===== src/rtl/std_lane_tx_framer_if.sv =====
// std_lane_tx_framer_if: descriptor, upstream-word and stack-bus lane signals of one framer lane
interface std_lane_tx_framer_if #(
    parameter int DATA_WIDTH = 32,
    parameter int LEN_WIDTH  = 16
);
    logic                  cfg_valid;
    logic [LEN_WIDTH-1:0]  cfg_num_words;
    logic                  cfg_ready;
    logic                  rf_valid;
    logic [DATA_WIDTH-1:0] rf_data;
    logic                  rf_ready;
    logic                  std_valid;
    logic [1:0]            std_cntl;
    logic [DATA_WIDTH-1:0] std_data;
    logic                  std_ready;
    logic                  busy;
    logic                  cfg_len_err;

    modport master (
        output cfg_valid, cfg_num_words, rf_valid, rf_data, std_ready,
        input  cfg_ready, rf_ready, std_valid, std_cntl, std_data, busy, cfg_len_err
    );

    modport slave (
        input  cfg_valid, cfg_num_words, rf_valid, rf_data, std_ready,
        output cfg_ready, rf_ready, std_valid, std_cntl, std_data, busy, cfg_len_err
    );
endinterface


===== src/rtl/std_lane_tx_framer.sv =====
// std_lane_tx_framer: buffers lane words in a FIFO and emits them as SOM/MOM/EOM framed messages
module std_lane_tx_framer #(
    parameter int DATA_WIDTH = 32,
    parameter int FIFO_DEPTH = 8,
    parameter int LEN_WIDTH  = 16
) (
    input  logic                  clk,
    input  logic                  reset_poweron,
    std_lane_tx_framer_if.slave   bus
);
    localparam int AW = $clog2(FIFO_DEPTH);

    typedef enum logic {IDLE, SEND} state_t;

    state_t                r_state, w_next;
    logic [DATA_WIDTH-1:0] r_mem [FIFO_DEPTH];
    logic [AW:0]           r_wptr, r_rptr;
    logic [LEN_WIDTH-1:0]  r_remaining;
    logic                  r_first, r_len_err;
    logic                  w_empty, w_full, w_push, w_pop, w_cfg_acc, w_cfg_zero, w_last;
    logic                  w_cfg_ready, w_busy, w_std_valid;
    logic [1:0]            w_std_cntl;
    logic [DATA_WIDTH-1:0] w_std_data;

    assign w_empty    = r_wptr == r_rptr;
    assign w_full     = (r_wptr[AW] != r_rptr[AW]) && (r_wptr[AW-1:0] == r_rptr[AW-1:0]);
    assign w_push     = bus.rf_valid && !w_full;
    assign w_pop      = w_std_valid && bus.std_ready;
    assign w_cfg_acc  = bus.cfg_valid && w_cfg_ready;
    assign w_cfg_zero = bus.cfg_num_words == '0;
    assign w_last     = r_remaining == LEN_WIDTH'(1);

    assign bus.cfg_ready   = w_cfg_ready;
    assign bus.rf_ready    = !w_full;
    assign bus.std_valid   = w_std_valid;
    assign bus.std_cntl    = w_std_cntl;
    assign bus.std_data    = w_std_data;
    assign bus.busy        = w_busy;
    assign bus.cfg_len_err = r_len_err;

    // state register
    always_ff @(posedge clk) begin
        if (reset_poweron) r_state <= IDLE;
        else               r_state <= w_next;
    end

    // next state: start on a non-zero descriptor, finish when the last word is taken
    always_comb begin
        w_next = r_state;
        if (r_state == IDLE) w_next = (w_cfg_acc && !w_cfg_zero) ? SEND : IDLE;
        else                 w_next = (w_pop && w_last) ? IDLE : SEND;
    end

    // outputs: lane word is only driven while sending with data available, else zeroed
    always_comb begin
        w_cfg_ready = (r_state == IDLE) && !reset_poweron;
        w_busy      = r_state == SEND;
        w_std_valid = (r_state == SEND) && !w_empty;
        w_std_cntl  = !w_std_valid        ? 2'b00 :
                      (r_first && w_last) ? 2'b00 :
                      r_first             ? 2'b01 :
                      w_last              ? 2'b11 : 2'b10;
        w_std_data  = w_std_valid ? r_mem[r_rptr[AW-1:0]] : '0;
    end

    // FIFO storage, written at the tail on every accepted upstream word
    always_ff @(posedge clk) begin
        if (w_push) r_mem[r_wptr[AW-1:0]] <= bus.rf_data;
    end

    // FIFO pointers with an extra wrap bit to tell full from empty
    always_ff @(posedge clk) begin
        if (reset_poweron) begin
            r_wptr <= '0;
            r_rptr <= '0;
        end else begin
            if (w_push) r_wptr <= r_wptr + (AW+1)'(1);
            if (w_pop)  r_rptr <= r_rptr + (AW+1)'(1);
        end
    end

    // message progress: words left and whether the next word opens the message
    always_ff @(posedge clk) begin
        if (reset_poweron) begin
            r_remaining <= '0;
            r_first     <= 1'b0;
        end else if (w_cfg_acc && !w_cfg_zero) begin
            r_remaining <= bus.cfg_num_words;
            r_first     <= 1'b1;
        end else if (w_pop) begin
            r_remaining <= r_remaining - LEN_WIDTH'(1);
            r_first     <= 1'b0;
        end
    end

    // one-cycle flag for a dropped zero-length descriptor
    always_ff @(posedge clk) begin
        if (reset_poweron) r_len_err <= 1'b0;
        else               r_len_err <= w_cfg_acc && w_cfg_zero;
    end
endmodule


===== src/flat_wrapper.sv =====
// flat-port wrapper written by rule: the top's interface ports become plain ports
module std_lane_tx_framer_flat 
#(
    parameter int DATA_WIDTH = 32,
    parameter int FIFO_DEPTH = 8,
    parameter int LEN_WIDTH  = 16
)
  (clk, reset_poweron, bus_cfg_valid, bus_cfg_num_words, bus_rf_valid, bus_rf_data, bus_std_ready, bus_cfg_ready, bus_rf_ready, bus_std_valid, bus_std_cntl, bus_std_data, bus_busy, bus_cfg_len_err);
  std_lane_tx_framer_if #(.DATA_WIDTH(DATA_WIDTH), .LEN_WIDTH(LEN_WIDTH)) bus_i ();
  input  logic clk;
  input  logic reset_poweron;
  input wire logic [$bits(bus_i.cfg_valid)-1:0] bus_cfg_valid;
  input wire logic [$bits(bus_i.cfg_num_words)-1:0] bus_cfg_num_words;
  input wire logic [$bits(bus_i.rf_valid)-1:0] bus_rf_valid;
  input wire logic [$bits(bus_i.rf_data)-1:0] bus_rf_data;
  input wire logic [$bits(bus_i.std_ready)-1:0] bus_std_ready;
  output wire logic [$bits(bus_i.cfg_ready)-1:0] bus_cfg_ready;
  output wire logic [$bits(bus_i.rf_ready)-1:0] bus_rf_ready;
  output wire logic [$bits(bus_i.std_valid)-1:0] bus_std_valid;
  output wire logic [$bits(bus_i.std_cntl)-1:0] bus_std_cntl;
  output wire logic [$bits(bus_i.std_data)-1:0] bus_std_data;
  output wire logic [$bits(bus_i.busy)-1:0] bus_busy;
  output wire logic [$bits(bus_i.cfg_len_err)-1:0] bus_cfg_len_err;
  assign bus_i.cfg_valid = bus_cfg_valid;
  assign bus_i.cfg_num_words = bus_cfg_num_words;
  assign bus_i.rf_valid = bus_rf_valid;
  assign bus_i.rf_data = bus_rf_data;
  assign bus_i.std_ready = bus_std_ready;
  assign bus_cfg_ready = bus_i.cfg_ready;
  assign bus_rf_ready = bus_i.rf_ready;
  assign bus_std_valid = bus_i.std_valid;
  assign bus_std_cntl = bus_i.std_cntl;
  assign bus_std_data = bus_i.std_data;
  assign bus_busy = bus_i.busy;
  assign bus_cfg_len_err = bus_i.cfg_len_err;
  std_lane_tx_framer #(.DATA_WIDTH(DATA_WIDTH), .FIFO_DEPTH(FIFO_DEPTH), .LEN_WIDTH(LEN_WIDTH)) u_core (.clk(clk), .reset_poweron(reset_poweron), .bus(bus_i));
endmodule

===== config.mk =====
export PLATFORM = asap7
export DESIGN_NAME = std_lane_tx_framer_flat
export DESIGN_NICKNAME = d
export VERILOG_FILES = /design/src/rtl/std_lane_tx_framer_if.sv /design/src/rtl/std_lane_tx_framer.sv /design/src/flat_wrapper.sv
export SDC_FILE = /design/constraint.sdc
export NUM_CORES = 1
export LEC_CHECK = 0
export BUFFER_PORTS_ARGS = -buffer_cell BUFx2_ASAP7_75t_R
export CORE_ASPECT_RATIO = 0.7
export CORE_MARGIN = 1
export CORE_UTILIZATION = 57
export CORNER = WC
export CTS_BUF_LIST = BUFx4_ASAP7_75t_R BUFx8_ASAP7_75t_R
export CTS_CLUSTER_SIZE = 16
export DETAILED_ROUTE_END_ITERATION = 8
export GPL_ROUTABILITY_DRIVEN = 1
export PLACE_DENSITY = 0.8
export SYNTH_ARGS = -nofsm -noshare
export SYNTH_HDL_FRONTEND = slang
export SYNTH_SLANG_ARGS = --single-unit

===== constraint.sdc =====
# times in ps, capacitances in fF
create_clock -name clk -period 474 [get_ports clk]
set_clock_uncertainty 10 [all_clocks]
set_input_delay 23.7 -clock clk [delete_from_list [all_inputs] [get_ports clk]]
set_output_delay 23.7 -clock clk [all_outputs]
set_load 5 [all_outputs]

===== asap7_excerpts/config.mk =====
# From asap7/config.mk (excerpt)
# The design's config.mk overrides what is set with ?=.
export DONT_USE_CELLS          = *x1p*_ASAP7* *xp*_ASAP7*
export DONT_USE_CELLS          += SDF* ICG*
export PLACE_DENSITY ?= 0.60
export MIN_ROUTING_LAYER       ?= M2
export MIN_CLK_ROUTING_LAYER   ?= M4
export MAX_ROUTING_LAYER       ?= M7

===== asap7_excerpts/tech.lef =====
# From asap7/lef/asap7_tech_1x_201209.lef (excerpt)
LAYER M2
  TYPE ROUTING ;
  DIRECTION HORIZONTAL ;
  WIDTH 0.018 ;
  PITCH 0.045 0.036 ;
END M2
LAYER M3
  TYPE ROUTING ;
  DIRECTION VERTICAL ;
  PITCH 0.036 ;
  WIDTH 0.018 ;
END M3
LAYER M4
  TYPE ROUTING ;
  DIRECTION HORIZONTAL ;
  PITCH 0.048 ;
  WIDTH 0.024 ;
END M4
LAYER M5
  TYPE ROUTING ;
  DIRECTION VERTICAL ;
  PITCH 0.048 ;
  WIDTH 0.024 ;
END M5
LAYER M6
  TYPE ROUTING ;
  DIRECTION HORIZONTAL ;
  PITCH 0.064 ;
  WIDTH 0.032 ;
END M6
LAYER M7
  TYPE ROUTING ;
  DIRECTION VERTICAL ;
  PITCH 0.064 ;
  WIDTH 0.032 ;
  TYPE ROUTING ;
  DIRECTION VERTICAL ;
END M7
# From asap7/lef/asap7sc7p5t_28_R_1x_220121a.lef (excerpt)
SITE asap7sc7p5t
  CLASS CORE ;
  SIZE 0.054 BY 0.270 ;
END asap7sc7p5t

===== asap7_excerpts/setRC.tcl =====
# From asap7/setRC.tcl (excerpt)
# Resistance in kohm and capacitance in fF, per um of wire. Final timing uses extracted values instead.
set_layer_rc -layer M2 -resistance 4.62311E-02 -capacitance 1.84542E-01
set_layer_rc -layer M3 -resistance 3.63251E-02 -capacitance 1.53955E-01
set_layer_rc -layer M4 -resistance 2.03083E-02 -capacitance 1.89434E-01
set_layer_rc -layer M5 -resistance 1.93005E-02 -capacitance 1.71593E-01
set_layer_rc -layer M6 -resistance 1.18619E-02 -capacitance 1.76146E-01
set_layer_rc -layer M7 -resistance 1.25311E-02 -capacitance 1.47030E-01
set_wire_rc -signal -resistance 3.23151E-02 -capacitance 1.73323E-01
set_wire_rc -clock -resistance 5.13971E-02 -capacitance 1.44549E-01

===== asap7_excerpts/cells.lib =====
/* Excerpt of the cell library that the flow read, with its values unchanged. It holds, for a
   selection of cell families, the type with the most total area after synthesis (run 1). Some cells
   of the worst setup path after layout (run 1) are included. Delay tables are given for some arcs
   of that path, cut to the rows and columns near its slews and loads. Of an arc's conditions, only
   those that set its delay on the path are kept. Further tables are examples, with their first few
   index points only. All files have the units and conditions of the first. Everything else is left
   out. */
/* asap7/lib/NLDM/asap7sc7p5t_AO_RVT_SS_nldm_211120.lib.gz */
library (asap7sc7p5t_AO_RVT_SS_nldm_211120) {
  delay_model : table_lookup;
  capacitive_load_unit (1,ff);
  leakage_power_unit : "1pW";
  time_unit : "1ps";
  voltage_unit : "1V";
  input_threshold_pct_fall : 50;
  input_threshold_pct_rise : 50;
  nom_temperature : 100;
  nom_voltage : 0.63;
  output_threshold_pct_fall : 50;
  output_threshold_pct_rise : 50;
  slew_lower_threshold_pct_fall : 10;
  slew_lower_threshold_pct_rise : 10;
  slew_upper_threshold_pct_fall : 90;
  slew_upper_threshold_pct_rise : 90;
  operating_conditions (PVT_0P63V_100C) {
    process : 1;
    temperature : 100;
    voltage : 0.63;
  }
  cell (AO21x1_ASAP7_75t_R) {
    area : 0.08748;
    leakage_power () {
      value : 1595.57;
    }
    pin (Y) {
      direction : output;
      function : "(A1 * A2) + (B)";
    }
    pin (A1) {
      direction : input;
      capacitance : 0.514506;
      rise_capacitance : 0.514506;
      fall_capacitance : 0.50706;
    }
    pin (A2) {
      direction : input;
      capacitance : 0.528252;
      rise_capacitance : 0.528014;
      fall_capacitance : 0.528252;
    }
    pin (B) {
      direction : input;
      capacitance : 0.529141;
      rise_capacitance : 0.525341;
      fall_capacitance : 0.529141;
    }
  }
}
/* asap7/lib/NLDM/asap7sc7p5t_INVBUF_RVT_SS_nldm_220122.lib.gz */
library (asap7sc7p5t_INVBUF_RVT_SS_nldm_211120) {
  lu_table_template (delay_template_7x7_x1) {
    variable_1 : input_net_transition;
    variable_2 : total_output_net_capacitance;
  }
  cell (BUFx12f_ASAP7_75t_R) {
    area : 0.26244;
    pin (Y) {
      direction : output;
      function : "A";
      timing () {
        related_pin : "A";
        timing_sense : positive_unate;
        timing_type : combinational;
        cell_fall (delay_template_7x7_x1) {
          index_1 ("20, 40, 80, 160");
          index_2 ("5.76, 11.52, 23.04");
          values ( \
            "29.0593, 32.5401, 38.3437", \
            "35.9052, 39.4659, 45.3064", \
            "45.8674, 49.6192, 55.7432", \
            "59.0847, 63.2252, 69.7302" \
          );
        }
      }
    }
    pin (A) {
      direction : input;
      capacitance : 2.17579;
      rise_capacitance : 2.17579;
      fall_capacitance : 2.17482;
    }
  }
  cell (BUFx6f_ASAP7_75t_R) {
    area : 0.1458;
    pin (Y) {
      direction : output;
      function : "A";
      timing () {
        related_pin : "A";
        timing_sense : positive_unate;
        timing_type : combinational;
        cell_fall (delay_template_7x7_x1) {
          index_1 ("20, 40");
          index_2 ("2.88, 5.76");
          values ( \
            "28.8082, 32.1925", \
            "35.6888, 39.0962" \
          );
        }
      }
    }
    pin (A) {
      direction : input;
      capacitance : 1.11924;
      rise_capacitance : 1.11924;
      fall_capacitance : 1.11802;
    }
  }
}
/* asap7/lib/NLDM/asap7sc7p5t_OA_RVT_SS_nldm_211120.lib.gz */
library (asap7sc7p5t_OA_RVT_SS_nldm_211120) {
  lu_table_template (delay_template_7x7_x1) {
    variable_1 : input_net_transition;
    variable_2 : total_output_net_capacitance;
  }
  cell (OA211x2_ASAP7_75t_R) {
    area : 0.11664;
    leakage_power () {
      value : 2244.72;
    }
    pin (Y) {
      direction : output;
      function : "(A1 * B * C) + (A2 * B * C)";
      timing () {
        related_pin : "A2";
        timing_sense : positive_unate;
        timing_type : combinational;
        cell_fall (delay_template_7x7_x1) {
          index_1 ("10, 20, 40");
          index_2 ("1.44, 2.88, 5.76");
          values ( \
            "50.0065, 56.1222, 65.7965", \
            "52.4528, 58.554, 68.2722", \
            "58.2497, 64.3504, 74.0541" \
          );
        }
      }
      timing () {
        related_pin : "B";
        timing_sense : positive_unate;
        timing_type : combinational;
        when : "(A1 * A2 * C)";
        cell_fall (delay_template_7x7_x1) {
          index_1 ("20, 40, 80");
          index_2 ("1.44, 2.88");
          values ( \
            "57.5715, 63.7942", \
            "64.5959, 70.8144", \
            "79.7972, 85.8514" \
          );
        }
      }
    }
    pin (A1) {
      direction : input;
      capacitance : 0.452518;
      rise_capacitance : 0.450054;
      fall_capacitance : 0.452518;
    }
    pin (A2) {
      direction : input;
      capacitance : 0.481403;
      rise_capacitance : 0.481403;
      fall_capacitance : 0.480953;
    }
    pin (B) {
      direction : input;
      capacitance : 0.364942;
      rise_capacitance : 0.364942;
      fall_capacitance : 0.359935;
    }
    pin (C) {
      direction : input;
      capacitance : 0.375156;
      rise_capacitance : 0.375156;
      fall_capacitance : 0.368269;
    }
  }
}
/* asap7/lib/NLDM/asap7sc7p5t_SEQ_RVT_SS_nldm_220123.lib */
library (asap7sc7p5t_SEQ_RVT_SS_nldm_220123) {
  lu_table_template (delay_template_7x7) {
    variable_1 : input_net_transition;
    variable_2 : total_output_net_capacitance;
  }
  power_lut_template (passive_power_template_7x1) {
    variable_1 : input_transition_time;
  }
  cell (DFFHQNx1_ASAP7_75t_R) {
    area : 0.2916;
    leakage_power () {
      value : 3148.24;
    }
    pin (QN) {
      direction : output;
      function : "IQN";
    }
    pin (CLK) {
      direction : input;
      capacitance : 0.446638;
      rise_capacitance : 0.446567;
      fall_capacitance : 0.446638;
      internal_power () {
        when : "(!D * !QN)";
        fall_power (passive_power_template_7x1) {
          index_1 ("5, 10, 20");
          values ( \
            "0.451302, 0.449199, 0.445102" \
          );
        }
      }
    }
    pin (D) {
      direction : input;
      capacitance : 0.524726;
      rise_capacitance : 0.524726;
      fall_capacitance : 0.518657;
    }
    ff (IQN,IQNN) {
      clocked_on : "CLK";
      next_state : "!D";
    }
  }
  cell (DFFHQNx3_ASAP7_75t_R) {
    area : 0.32076;
    pin (QN) {
      direction : output;
      function : "IQN";
      timing () {
        related_pin : "CLK";
        timing_sense : non_unate;
        timing_type : rising_edge;
        cell_fall (delay_template_7x7) {
          index_1 ("10, 20, 40, 80");
          index_2 ("2.88, 5.76, 11.52, 23.04");
          values ( \
            "111.086, 123.555, 142.097, 169.209", \
            "114.678, 127.128, 145.661, 172.727", \
            "121.628, 134.066, 152.595, 179.669", \
            "132.312, 144.758, 163.283, 190.325" \
          );
        }
      }
    }
    pin (CLK) {
      direction : input;
      capacitance : 0.447474;
      rise_capacitance : 0.447474;
      fall_capacitance : 0.446853;
    }
    pin (D) {
      direction : input;
      capacitance : 0.52504;
      rise_capacitance : 0.52504;
      fall_capacitance : 0.518945;
    }
    ff (IQN,IQNN) {
      clocked_on : "CLK";
      next_state : "!D";
    }
  }
}
/* asap7/lib/NLDM/asap7sc7p5t_SIMPLE_RVT_SS_nldm_211120.lib.gz */
library (asap7sc7p5t_SIMPLE_RVT_SS_nldm_211120) {
  lu_table_template (delay_template_7x7_x1) {
    variable_1 : input_net_transition;
    variable_2 : total_output_net_capacitance;
  }
  power_lut_template (power_template_7x7_x1) {
    variable_1 : input_transition_time;
    variable_2 : total_output_net_capacitance;
  }
  cell (NAND2x1_ASAP7_75t_R) {
    area : 0.08748;
    leakage_power () {
      value : 1019.9;
    }
    pin (Y) {
      direction : output;
      function : "(!A) + (!B)";
      internal_power () {
        related_pin : "B";
        rise_power (power_template_7x7_x1) {
          index_1 ("5, 10");
          index_2 ("0.72, 1.44, 2.88");
          values ( \
            "0.154834, 0.159677, 0.1632", \
            "0.148475, 0.154539, 0.158739" \
          );
        }
      }
    }
    pin (A) {
      direction : input;
      capacitance : 0.924899;
      rise_capacitance : 0.924899;
      fall_capacitance : 0.89242;
    }
    pin (B) {
      direction : input;
      capacitance : 0.924444;
      rise_capacitance : 0.924352;
      fall_capacitance : 0.924444;
    }
  }
  cell (NOR2x1_ASAP7_75t_R) {
    area : 0.08748;
    leakage_power () {
      value : 1352.53;
    }
    pin (Y) {
      direction : output;
      function : "(!A * !B)";
    }
    pin (A) {
      direction : input;
      capacitance : 0.940205;
      rise_capacitance : 0.913092;
      fall_capacitance : 0.940205;
    }
    pin (B) {
      direction : input;
      capacitance : 0.955654;
      rise_capacitance : 0.955654;
      fall_capacitance : 0.953931;
    }
  }
  cell (OR3x1_ASAP7_75t_R) {
    area : 0.08748;
    pin (Y) {
      direction : output;
      function : "(A) + (B) + (C)";
      timing () {
        related_pin : "B";
        timing_sense : positive_unate;
        timing_type : combinational;
        cell_fall (delay_template_7x7_x1) {
          index_1 ("20, 40, 80");
          index_2 ("0.72, 1.44");
          values ( \
            "45.6194, 51.1394", \
            "49.9718, 55.5064", \
            "57.4705, 63.2275" \
          );
        }
      }
    }
    pin (A) {
      direction : input;
      capacitance : 0.549179;
      rise_capacitance : 0.549179;
      fall_capacitance : 0.548439;
    }
    pin (B) {
      direction : input;
      capacitance : 0.510903;
      rise_capacitance : 0.504309;
      fall_capacitance : 0.510903;
    }
    pin (C) {
      direction : input;
      capacitance : 0.511424;
      rise_capacitance : 0.50249;
      fall_capacitance : 0.511424;
    }
  }
}

* Use of the excerpt's cells after synthesis (run 1)
** Instances and area
- DFFHQNx1 :: number 286, total area 83.398 um^2
- NAND2x1 :: number 198, total area 17.321 um^2
- OA211x2 :: number 131, total area 15.280 um^2
- AO21x1 :: number 145, total area 12.685 um^2
- NOR2x1 :: number 142, total area 12.422 um^2
- OR3x1 :: number 44, total area 3.849 um^2
- BUFx12f :: number 14, total area 3.674 um^2
- BUFx6f :: number 9, total area 1.312 um^2
- types not in the excerpt (29) :: number 624, total area 54.704 um^2
- total :: number 1593, total area 204.645 um^2

* Cell delays on the worst setup path of the routed design (run 1)
With extracted wires. A load is pins plus wire; the timer also models wire resistance, so a delay can differ from the table's value at that load.
** Launch
- Kind :: register to output
- Clock arrival at the launching flip-flop :: 112.1 ps
** Arc by arc
- DFFHQNx3 :: timing arc CLK to QN, edges rise to fall, wire delay to the input 0.0 ps, slew at the input 21.4 ps, output load 6.76 fF, arc delay 130.6 ps
- BUFx12f :: timing arc A to Y, edges fall to fall, wire delay to the input 0.7 ps, slew at the input 68.7 ps, output load 20.43 fF, arc delay 48.3 ps
- BUFx12f :: timing arc A to Y, edges fall to fall, wire delay to the input 7.9 ps, slew at the input 39.6 ps, output load 8.46 fF, arc delay 36.6 ps
- OA211x2 :: timing arc A2 to Y, edges fall to fall, wire delay to the input 2.6 ps, slew at the input 18.7 ps, output load 1.33 fF, arc delay 51.6 ps
- OR3x1 :: timing arc B to Y, edges fall to fall, wire delay to the input 0.2 ps, slew at the input 23.7 ps, output load 1.38 fF, arc delay 51.4 ps
- OA211x2 :: timing arc B to Y, edges fall to fall, wire delay to the input 0.2 ps, slew at the input 27.3 ps, output load 1.20 fF, arc delay 59.1 ps
- BUFx6f :: timing arc A to Y, edges fall to fall, wire delay to the input 0.1 ps, slew at the input 22.8 ps, output load 5.15 fF, arc delay 32.2 ps
** At the end point
- Arrival :: 534.1 ps
- Required time :: 440.3 ps
- Slack :: -93.8 ps

==> impl_metrics.json, run 1 <==
{
  "status": "complete, but fails checks",
  "violations": "setup timing",
  "drive_gt1_share_pct": 48.0,
  "crit_type": "reg2out",
  "m2Wirelength_mm": 1.78,
  "regToRegStartpoint": "u_core.r_rptr[0]",
  "setup_viol_count_final": 269,
  "fill_cells": 1497,
  "clkPwrFrac_pct": 23.7,
  "drt-pass1-iter-count": 4,
  "grt_pass1_wl_mm": 6.81,
  "fin_crit_sh_pct": 120,
  "yosysUniqueCellTypes": 37,
  "cts-root-buf": "BUFx8",
  "clk_latency_ps": 113,
  "p_int_uw": 1380,
  "placed_area_um2": 208,
  "synthCells": 1593,
  "ant_nets": 0,
  "yosysWarnings": 1,
  "vdd.ir_drop.worst_v": 0.00256,
  "maxCapViolCount": 0,
  "wirelength_mm": 5.19,
  "vias_per_cell": 7.90,
  "cp-end-kind": "output port",
  "min_delay_worst_endpoint": "u_core.r_mem[6][23]",
  "hpwl_mm": 2.66,
  "fin_crit_ps": 568,
  "crit_fanout": 11,
  "num_antenna_cells": 0,
  "cp.arrival_ps": 534,
  "fin_nets": 1925,
  "cts_tree": "built",
  "final_common_cell": "DFFHQNx1",
  "holdPathStages": 4,
  "syn_nets": 1646,
  "drc_errors": 0,
  "place.gp.congestion": 0.566,
  "fin_ws_ps": -93.8,
  "port_buffers": 91,
  "powerDensity_mw_per_mm2": 7490,
  "final_cell_mix": "DFFHQNx1 (283), BUFx2 (231), NAND2x1 (177)",
  "die_area_um2": 440,
  "yosysSeqAreaShare_pct": 40.8,
  "worst_slew_pin_slew_ps": 122,
  "grtUsageTotal_pct": 11.7,
  "hp-class": "in2reg",
  "grt_remaining_overflow": 0,
  "ios": 92,
  "leakage_uw": 3.74,
  "switchingPower_uw": 502,
  "synthDominantCellAreaShare_pct": 40.8,
  "drtIter0Drc": 446,
  "timing.rr.end": "u_core.r_mem[4][12]",
  "start_util_pct": 57.9,
  "clkTransAtPathRegs_ps": 23,
  "seq_power_share_pct": 49.2,
  "fmax_ghz": 1.76,
  "pwr-share-comb_pct": 27.1,
  "h-tree-depth": 2,
  "hold_viol": 0,
  "rsz0062_at_grt": "yes",
  "synth_area_leader_cell": "DFFHQNx1",
  "wl_per_cell_um": 2.59,
  "cts_buffer_depth": 3,
  "synth_area_leaders": "DFFHQNx1 (41%), NAND2x1 (8.5%), OA211x2 (7.5%), AO21x1 (6.2%), NOR2x1 (6.1%)",
  "drv_slew": 0,
  "swShare_pct": 26.7,
  "cts.sinks": 286,
  "required_ps": 440,
  "m4_length_um": 804,
  "design_area_um2": 252,
  "synthToLayoutAreaGrowth_pct": 22.9,
  "grt_max_degree": 52,
  "num_vias": 15800,
  "syn_area_per_cell_um2": 0.128,
  "r2r_setup_slack_ps": -51,
  "ys_seq_elements": 286,
  "hold_start": "bus_rf_data[23]",
  "core_area_um2": 353,
  "numCtsBuffers": 35,
  "syn-cell-area_um2": 205,
  "m3_length_mm": 2.46,
  "relSlewSlack_pct": 61.9,
  "fp.dieH_um": 17.9,
  "grt_pass1_vias": 13500,
  "fp-row-count": 58,
  "cp-start-kind": "flip-flop",
  "r2r_cells": 10,
  "dieWidth_um": 24.6,
  "pre_cts_ws_ps": 5.65
}
## critical path: stages (launching register included)
cell	delay, ps
DFFHQNx3	131
BUFx12f	48
BUFx12f	37
OA211x2	52
OR3x1	51
OA211x2	59
BUFx6f	32
## cell type report
cell class	instances	area (um^2)	share of cell area (%)
Inverter	142	6.33	2.52
Sequential cell	286	83.5	33.2
Clock buffer	52	8.00	3.18
Tap cell	116	3.38	1.34
Clock inverter	2	0.131	0.0522
Timing Repair Buffer	402	46.7	18.6
Multi-Input combinational cell	1005	104	41.2
## metrics by stage
stage / std cells / hold WS (ps) / util, % / total power (uW) / TNS, ps
floorplan: 1593 / 22.1 / - / 1320 / 0
finish: 2005 / 2.58 / 71.2 / 1890 / -8809
CTS: 1927 / 0.568 / 65.9 / 1820 / -2873
detailed placement: 1720 / 55.5 / 58.7 / 1370 / 0
global route: 2005 / 0.0125 / 71.2 / 1930 / -11315
global placement: 1720 / 55.7 / 58.7 / 1360 / 0
## sequential cells by signal (all words and copies together) (netlist names), named ones only
signal and count:
u_core.r_mem 256, u_core.r_remaining 16, u_core.r_rptr 4, u_core.r_wptr 4, u_core.bus.busy 1, u_core.bus.cfg_len_err 1
u_core.r_first 1
## power groups by stage
| stage | combinational, uW | clock, uW | sequential [uW] |
|---|---|---|---|
| finish | 510 | 448 | 928 |
| detailed placement | 441 | 0 | 929 |
| CTS | 468 | 444 | 911 |
| floorplan | 401 | 0 | 920 |
| global placement | 435 | 0 | 928 |
| global route | 530 | 465 | 935 |
## cell usage after synthesis
cell	count
INVx3	1
OAI22x1	1
AND3x1	13
NOR2x1	142
OR2x2	1
AND5x2	3
AND4x2	1
BUFx4f	10
AND2x2	16
AND4x1	41
NAND3x1	1
OR4x1	8
AO21x2	84
XNOR2x1	2
BUFx2	120
XOR2x2	6
OAI21x1	2
AOI22x1	3
OR5x1	3
BUFx12f	14
OA21x2	106
BUFx3	7
AO32x1	8
AOI211x1	1
AO21x1	145
OA211x2	131
AND5x1	5
OR3x1	44
DFFHQNx1	286
BUFx6f	9
XNOR2x2	6
AOI21x1	12
NAND2x1	198
NAND2x2	1
XOR2x1	1
INVx1	141
NOR2x2	20
## kinds of logic after synthesis
logic type,synth area share (%)
xor gates and xnor gates,1.20
AOI/OAI and AO/OA,24.8
DFF,40.8
and+or+nand+nor,22.7
buffers and inverters,10.6
## how the worst max path moves through the flow
stage	from	endpoint	slack (ps)	depth (start not counted)
floorplan	u_core.r_wptr[2]	bus_std_data[23]	0.7	8
global placement	flip-flop	bus_std_data[5]	11	6
detailed placement	u_core.r_wptr[2]	u_core.r_mem[3][23]	6	7
CTS	flip-flop	bus_std_data[7]	-90	6
global route	flip-flop	bus_std_data[27]	-108	7
finish	flip-flop	bus_std_data[31]	-94	6
## metal layers
layer | global-route usage, % | part of all wire (%)
M7 | 0 | 0.096
M6 | 0 | 0.058
M5 | 2.60 | 2.7
M4 | 2.72 | 15
M3 | 22.8 | 47
M2 | 29.0 | 34
## what timing repair did
item,in CTS,in global routing
pin swaps,23,33
gates resized for setup,170,230
cloned,4,35
hold endpoints to repair,275,0
setup buffers,33,48
setup endpoints to repair,36,251
hold buffers,117,0
Note: power is estimated with default switching activity, not from simulation.
==> inputs of run 2 (changes only) <==
CORE_UTILIZATION = 60   (was 57)
PLACE_DENSITY = 0.81   (was 0.8)
RECOVER_POWER = 25   (was not set)
clock period = 730 ps   (was 474 ps; I/O delays follow)
==> impl_metrics.json, run 2 (synthesis gave the netlist of run 1 again) <==
{
  "grt_remaining_overflow": 0,
  "crit_fanout": 44,
  "fin_nets": 1784,
  "wirelength_mm": 4.20,
  "p_int_uw": 886,
  "status": "finished, final reports clean",
  "grt_pass1_wl_mm": 6.60,
  "core_area_um2": 333,
  "seq_power_share_pct": 49.7,
  "pwr-share-comb_pct": 24.8,
  "powerDensity_mw_per_mm2": 5390,
  "gr-usage-m4_pct": 2.81,
  "die_area_um2": 420,
  "cts-root-buf": "BUFx8",
  "busiest_layer": "M2",
  "cp-end-kind": "output port",
  "largest_reg_flops": 256,
  "relSlewSlack_pct": 14.5,
  "fill_cells": 1610,
  "regToRegStartpoint": "u_core.r_wptr[2]",
  "cts_buffer_depth": 3,
  "fmax_ghz": 1.44,
  "min_delay_worst_endpoint": "u_core.r_mem[0][1]",
  "place_inst": 1672,
  "wl_per_cell_um": 2.25,
  "ios": 92,
  "num_antenna_cells": 0,
  "hold_start": "bus_rf_valid",
  "final_cell_mix": "DFFHQNx1 (283), BUFx2 (240), NAND2x1 (198)",
  "start_util_pct": 61.4,
  "crit_type": "reg2out",
  "post-cts-setup-buffer-count": 0,
  "hold_viol": 0,
  "cp.arrival_ps": 649,
  "grtUsagem3_pct": 23.4,
  "final.setup.tns_ps": 0,
  "crit_chain": "BUFx3 > NAND2x1 > OA211x2 > OR3x1 > OA211x2 > BUFx2",
  "clkPwrFrac_pct": 25.5,
  "setup_viol_count_final": 0,
  "worst_slew_pin_slew_ps": 274,
  "rsz0062_at_grt": "no",
  "holdPathStages": 3,
  "vdd.ir_drop.worst_v": 0.00251,
  "drc_errors": 0,
  "num_vias": 14300,
  "cp-start-kind": "flip-flop",
  "clkTransAtPathRegs_ps": 23,
  "drtIter0Drc": 337,
  "hpwl_mm": 2.52,
  "place.gp.congestion": 0.544,
  "drv_slew": 0,
  "r2r_setup_slack_ps": 57,
  "grt_pass1_vias": 12900,
  "synthToLayoutAreaGrowth_pct": 8.17,
  "drive_gt1_share_pct": 39.9,
  "port_buffers": 91,
  "fp-row-count": 56,
  "dieWidth_um": 24.1,
  "slowest_delay_ps": 195,
  "cts.sinks": 286,
  "fp.dieH_um": 17.5,
  "timing.rr.end": "u_core.r_mem[2][21]",
  "cts_tree": "built",
  "crit_family": "flip-flops",
  "finish.utilization_pct": 66.5,
  "final_common_cell": "DFFHQNx1",
  "fin_crit_ps": 695,
  "leakage_uw": 2.67,
  "design_power_total_uw": 1190,
  "required_ps": 684,
  "worst-path-buf-inv": 2,
  "hp-class": "in2reg",
  "switchingPower_uw": 303,
  "numCtsBuffers": 34,
  "maxCapViolCount": 0,
  "h-tree-depth": 2,
  "m2_usage_pct": 30.2,
  "vias_per_cell": 7.69,
  "r2r_cells": 7,
  "finalNonFillerCells": 1865,
  "fin_crit_sh_pct": 95.2,
  "clk_latency_ps": 113,
  "grt_max_degree": 65,
  "grtUsageTotal_pct": 12.0,
  "crit_top_cell": "OA211x2",
  "ant_nets": 0,
  "swShare_pct": 25.5,
  "slowest_stage": "DFFHQNx3",
  "drt-pass1-iter-count": 4
}
==> run 2: cell count changes in the layout (fill, tap and decap cells not counted), sizes merged <==
cell	delta
BUF	-137
INV	+1
==> run 2: cell type report <==
cell class / instances / area [um^2] / share of cell area (%)
clock buffer: 55 / 8.75 / 3.95
timing repair buffer: 262 / 19.9 / 9.01
inverter: 142 / 6.24 / 2.82
clock inverter: 3 / 0.175 / 0.0790
sequential: 286 / 83.5 / 37.7
multi-input combinational: 1005 / 99.5 / 45.0
tap: 112 / 3.27 / 1.48
==> run 2: timing repair <==
action | CTS | global route
resized for setup | 0 | 1
setup endpoints to repair | 0 | 10
hold buffers | 135 | 0
hold endpoints to repair | 274 | 0
==> run 2: power by group through the flow <==
| stage | Clock, uW | Combinational, uW | Sequential (uW) |
|---|---|---|---|
| after detailed placement | 0 | 282 | 604 |
| after global placement | 0 | 278 | 603 |
| after global routing | 318 | 310 | 598 |
| after floorplan | 0 | 261 | 598 |
| after CTS | 305 | 294 | 593 |
| final | 304 | 296 | 592 |
==> run 2: worst max-delay path by stage <==
stage / from / to / slack [ps] / depth (start not counted)
global placement: u_core.r_wptr[2] / u_core.r_mem[2][20] / 150 / 7
CTS: u_core.r_wptr[2] / bus_std_data[22] / 17 / 5
global route: u_core.r_wptr[2] / bus_rf_ready / 18 / 5
floorplan: u_core.r_wptr[2] / bus_std_data[23] / 244 / 8
detailed placement: u_core.r_wptr[2] / u_core.r_mem[2][21] / 138 / 7
finish: flip-flop / bus_std_data[8] / 35 / 6
==> run 2: worst register-to-register path, stage by stage (launching register included) <==
cell,delay (ps)
DFFHQNx1,133
XNOR2x1,55
AND4x1,47
INVx1,98
AND5x2,155
BUFx3,92
NOR2x1,35
AO21x2,41
==> run 2: per-layer routing <==
layer  routed length, um  vias to the layer above  part of all wire, %
M5                    94                        0                  2.2
M6                     0                        0                    0
M3                  1950                      941                   46
M7                     0                        -                    0
M4                   532                      107                   13
M2                  1620                     7681                   39
M1                     -                     5605                    -
==> run 2: per-stage QoR <==
step           hold slack [ps]  instance area, um^2  setup WS, ps
6_report                  6.53                  221          34.7
4_1_cts                   1.70                  221          17.3
3_5_place_dp              68.8                  203           138
3_3_place_gp              67.9                  203           150
5_1_grt                   1.19                  221          18.2
2_1_floorplan             34.9                  205           244
==> inputs of run 3 (changes only) <==
RECOVER_POWER = 100   (was 25)
==> impl_metrics.json, run 3 (synthesis gave the netlist of run 1 again) <==
{
  "cts_tree": "built",
  "h-tree-depth": 2,
  "maxCapViolCount": 0,
  "numCtsBuffers": 34,
  "dieWidth_um": 24.1,
  "vdd.ir_drop.worst_v": 0.00251,
  "powerDensity_mw_per_mm2": 5390,
  "port_buffers": 91,
  "grtUsageTotal_pct": 12.0,
  "cts.sinks": 286,
  "rsz0062_at_grt": "no",
  "drive_gt1_share_pct": 39.8,
  "fp-row-count": 56,
  "cp.arrival_ps": 795,
  "core_area_um2": 333,
  "wl_per_cell_um": 2.25,
  "leakage_uw": 2.66,
  "grt_pass1_wl_mm": 6.60,
  "num_vias": 14400,
  "drv_slew": 0,
  "ant_nets": 0,
  "clkPwrFrac_pct": 25.5,
  "clkTransAtPathRegs_ps": 23,
  "fin_crit_sh_pct": 95.8,
  "crit_fanout": 26,
  "required_ps": 826,
  "seq_power_share_pct": 49.7,
  "wirelength_mm": 4.20,
  "switchingPower_uw": 303,
  "hpwl_mm": 2.52,
  "relSlewSlack_pct": 3.11,
  "ios": 92,
  "start_util_pct": 61.4,
  "cp-start-kind": "flip-flop",
  "hold_viol": 0,
  "drc_errors": 0,
  "drt-pass1-iter-count": 4,
  "crit_type": "reg2reg",
  "largest_reg_flops": 256,
  "setup_viol_count_final": 0,
  "cp-end-kind": "flip-flop",
  "cts_buffer_depth": 3,
  "fp.dieH_um": 17.5,
  "pwr-share-comb_pct": 24.8,
  "hp-class": "in2reg",
  "r2r_cells": 7,
  "swShare_pct": 25.5,
  "status": "finished, final reports clean",
  "synthToLayoutAreaGrowth_pct": 8.02,
  "fmax_ghz": 1.43,
  "grt_pass1_vias": 12900,
  "grt_remaining_overflow": 0,
  "slowest_delay_ps": 133,
  "slowest_stage": "DFFHQNx1",
  "final_common_cell": "DFFHQNx1",
  "grt_max_degree": 65,
  "place.gp.congestion": 0.544,
  "final.setup.tns_ps": 0,
  "p_int_uw": 886,
  "crit_chain": "XNOR2x1 > AND4x1 > INVx1 > AND5x2 > BUFx3 > NOR2x1 > AO21x2",
  "finish.utilization_pct": 66.4,
  "clk_latency_ps": 113,
  "worst_slew_pin_slew_ps": 310,
  "final_cell_mix": "DFFHQNx1 (283), BUFx2 (245), NAND2x1 (198)",
  "die_area_um2": 420,
  "cts-root-buf": "BUFx8",
  "fin_crit_ps": 699,
  "fin_nets": 1784,
  "drtIter0Drc": 334,
  "vias_per_cell": 7.70,
  "num_antenna_cells": 0,
  "holdPathStages": 3
}
run 3: changes by cell type in the layout (fill, tap and decap cells not counted):
cell    delta
BUFx2      +5
BUFx5      -2
BUFx6f     -2
BUFx3      -1
NOR2x1     +1
NOR2x2     -1
run 3: worst paths after layout:
check	startpoint	endpoint	slack, ps
worst min register to register	u_core.r_mem[0][15]	u_core.r_mem[0][15]	88
worst max register to register	u_core.r_wptr[2]	u_core.r_mem[3][13]	31
worst min-delay path	bus_rf_valid	u_core.r_mem[0][1]	6
worst max-delay path	u_core.r_wptr[2]	u_core.r_mem[3][13]	31
run 3: routing by layer:
metal	wire length (um)	track usage, %
M2	1640	30.2
M3	1950	23.4
M4	516	2.81
M5	95	2.00
M6	0	0
M7	0	0
run 3: per-stage QoR:
step	cells	cell area, um^2	hold WS, ps	worst slack [ps]	power [uW]
floorplan	1593	205	34.9	244	858
global placement	1672	203	67.9	150	882
detailed placement	1672	203	68.8	138	886
CTS	1865	221	1.70	17.3	1190
global route	1865	221	1.19	12.3	1220
finish	1865	221	6.32	30.5	1190
run 3: worst max-delay path, delay by kind of cell (launching register included):
family / cells / cell delay [ps]
flops: 1 / 133
compound gates: 1 / 45
simple gates: 3 / 217
xor+xnor: 1 / 54
buf+inv: 2 / 219
run 3: cell type report:
cell class	count	area (um^2)
clock buffer	55	8.75
timing repair buffer	262	19.7
inverter	142	6.24
fill	1615	112
sequential	286	83.5
tap	112	3.27
multi-input combinational	1005	99.5
clock inverter	3	0.175
run 3: power by group through the flow:
stage          sequential (uW)  clock [uW]  combinational (uW)
2_1_floorplan              598           0                 261
3_3_place_gp               603           0                 278
3_5_place_dp               604           0                 282
4_1_cts                    593         305                 294
5_1_grt                    597         318                 309
6_report                   592         304                 296
run 3: repair_timing:
action,CTS,global route
setup endpoints to repair,0,10
endpoints found under the hold margin,274,0
gates resized for setup,0,1
hold buffers,135,0
setup buffers,0,0
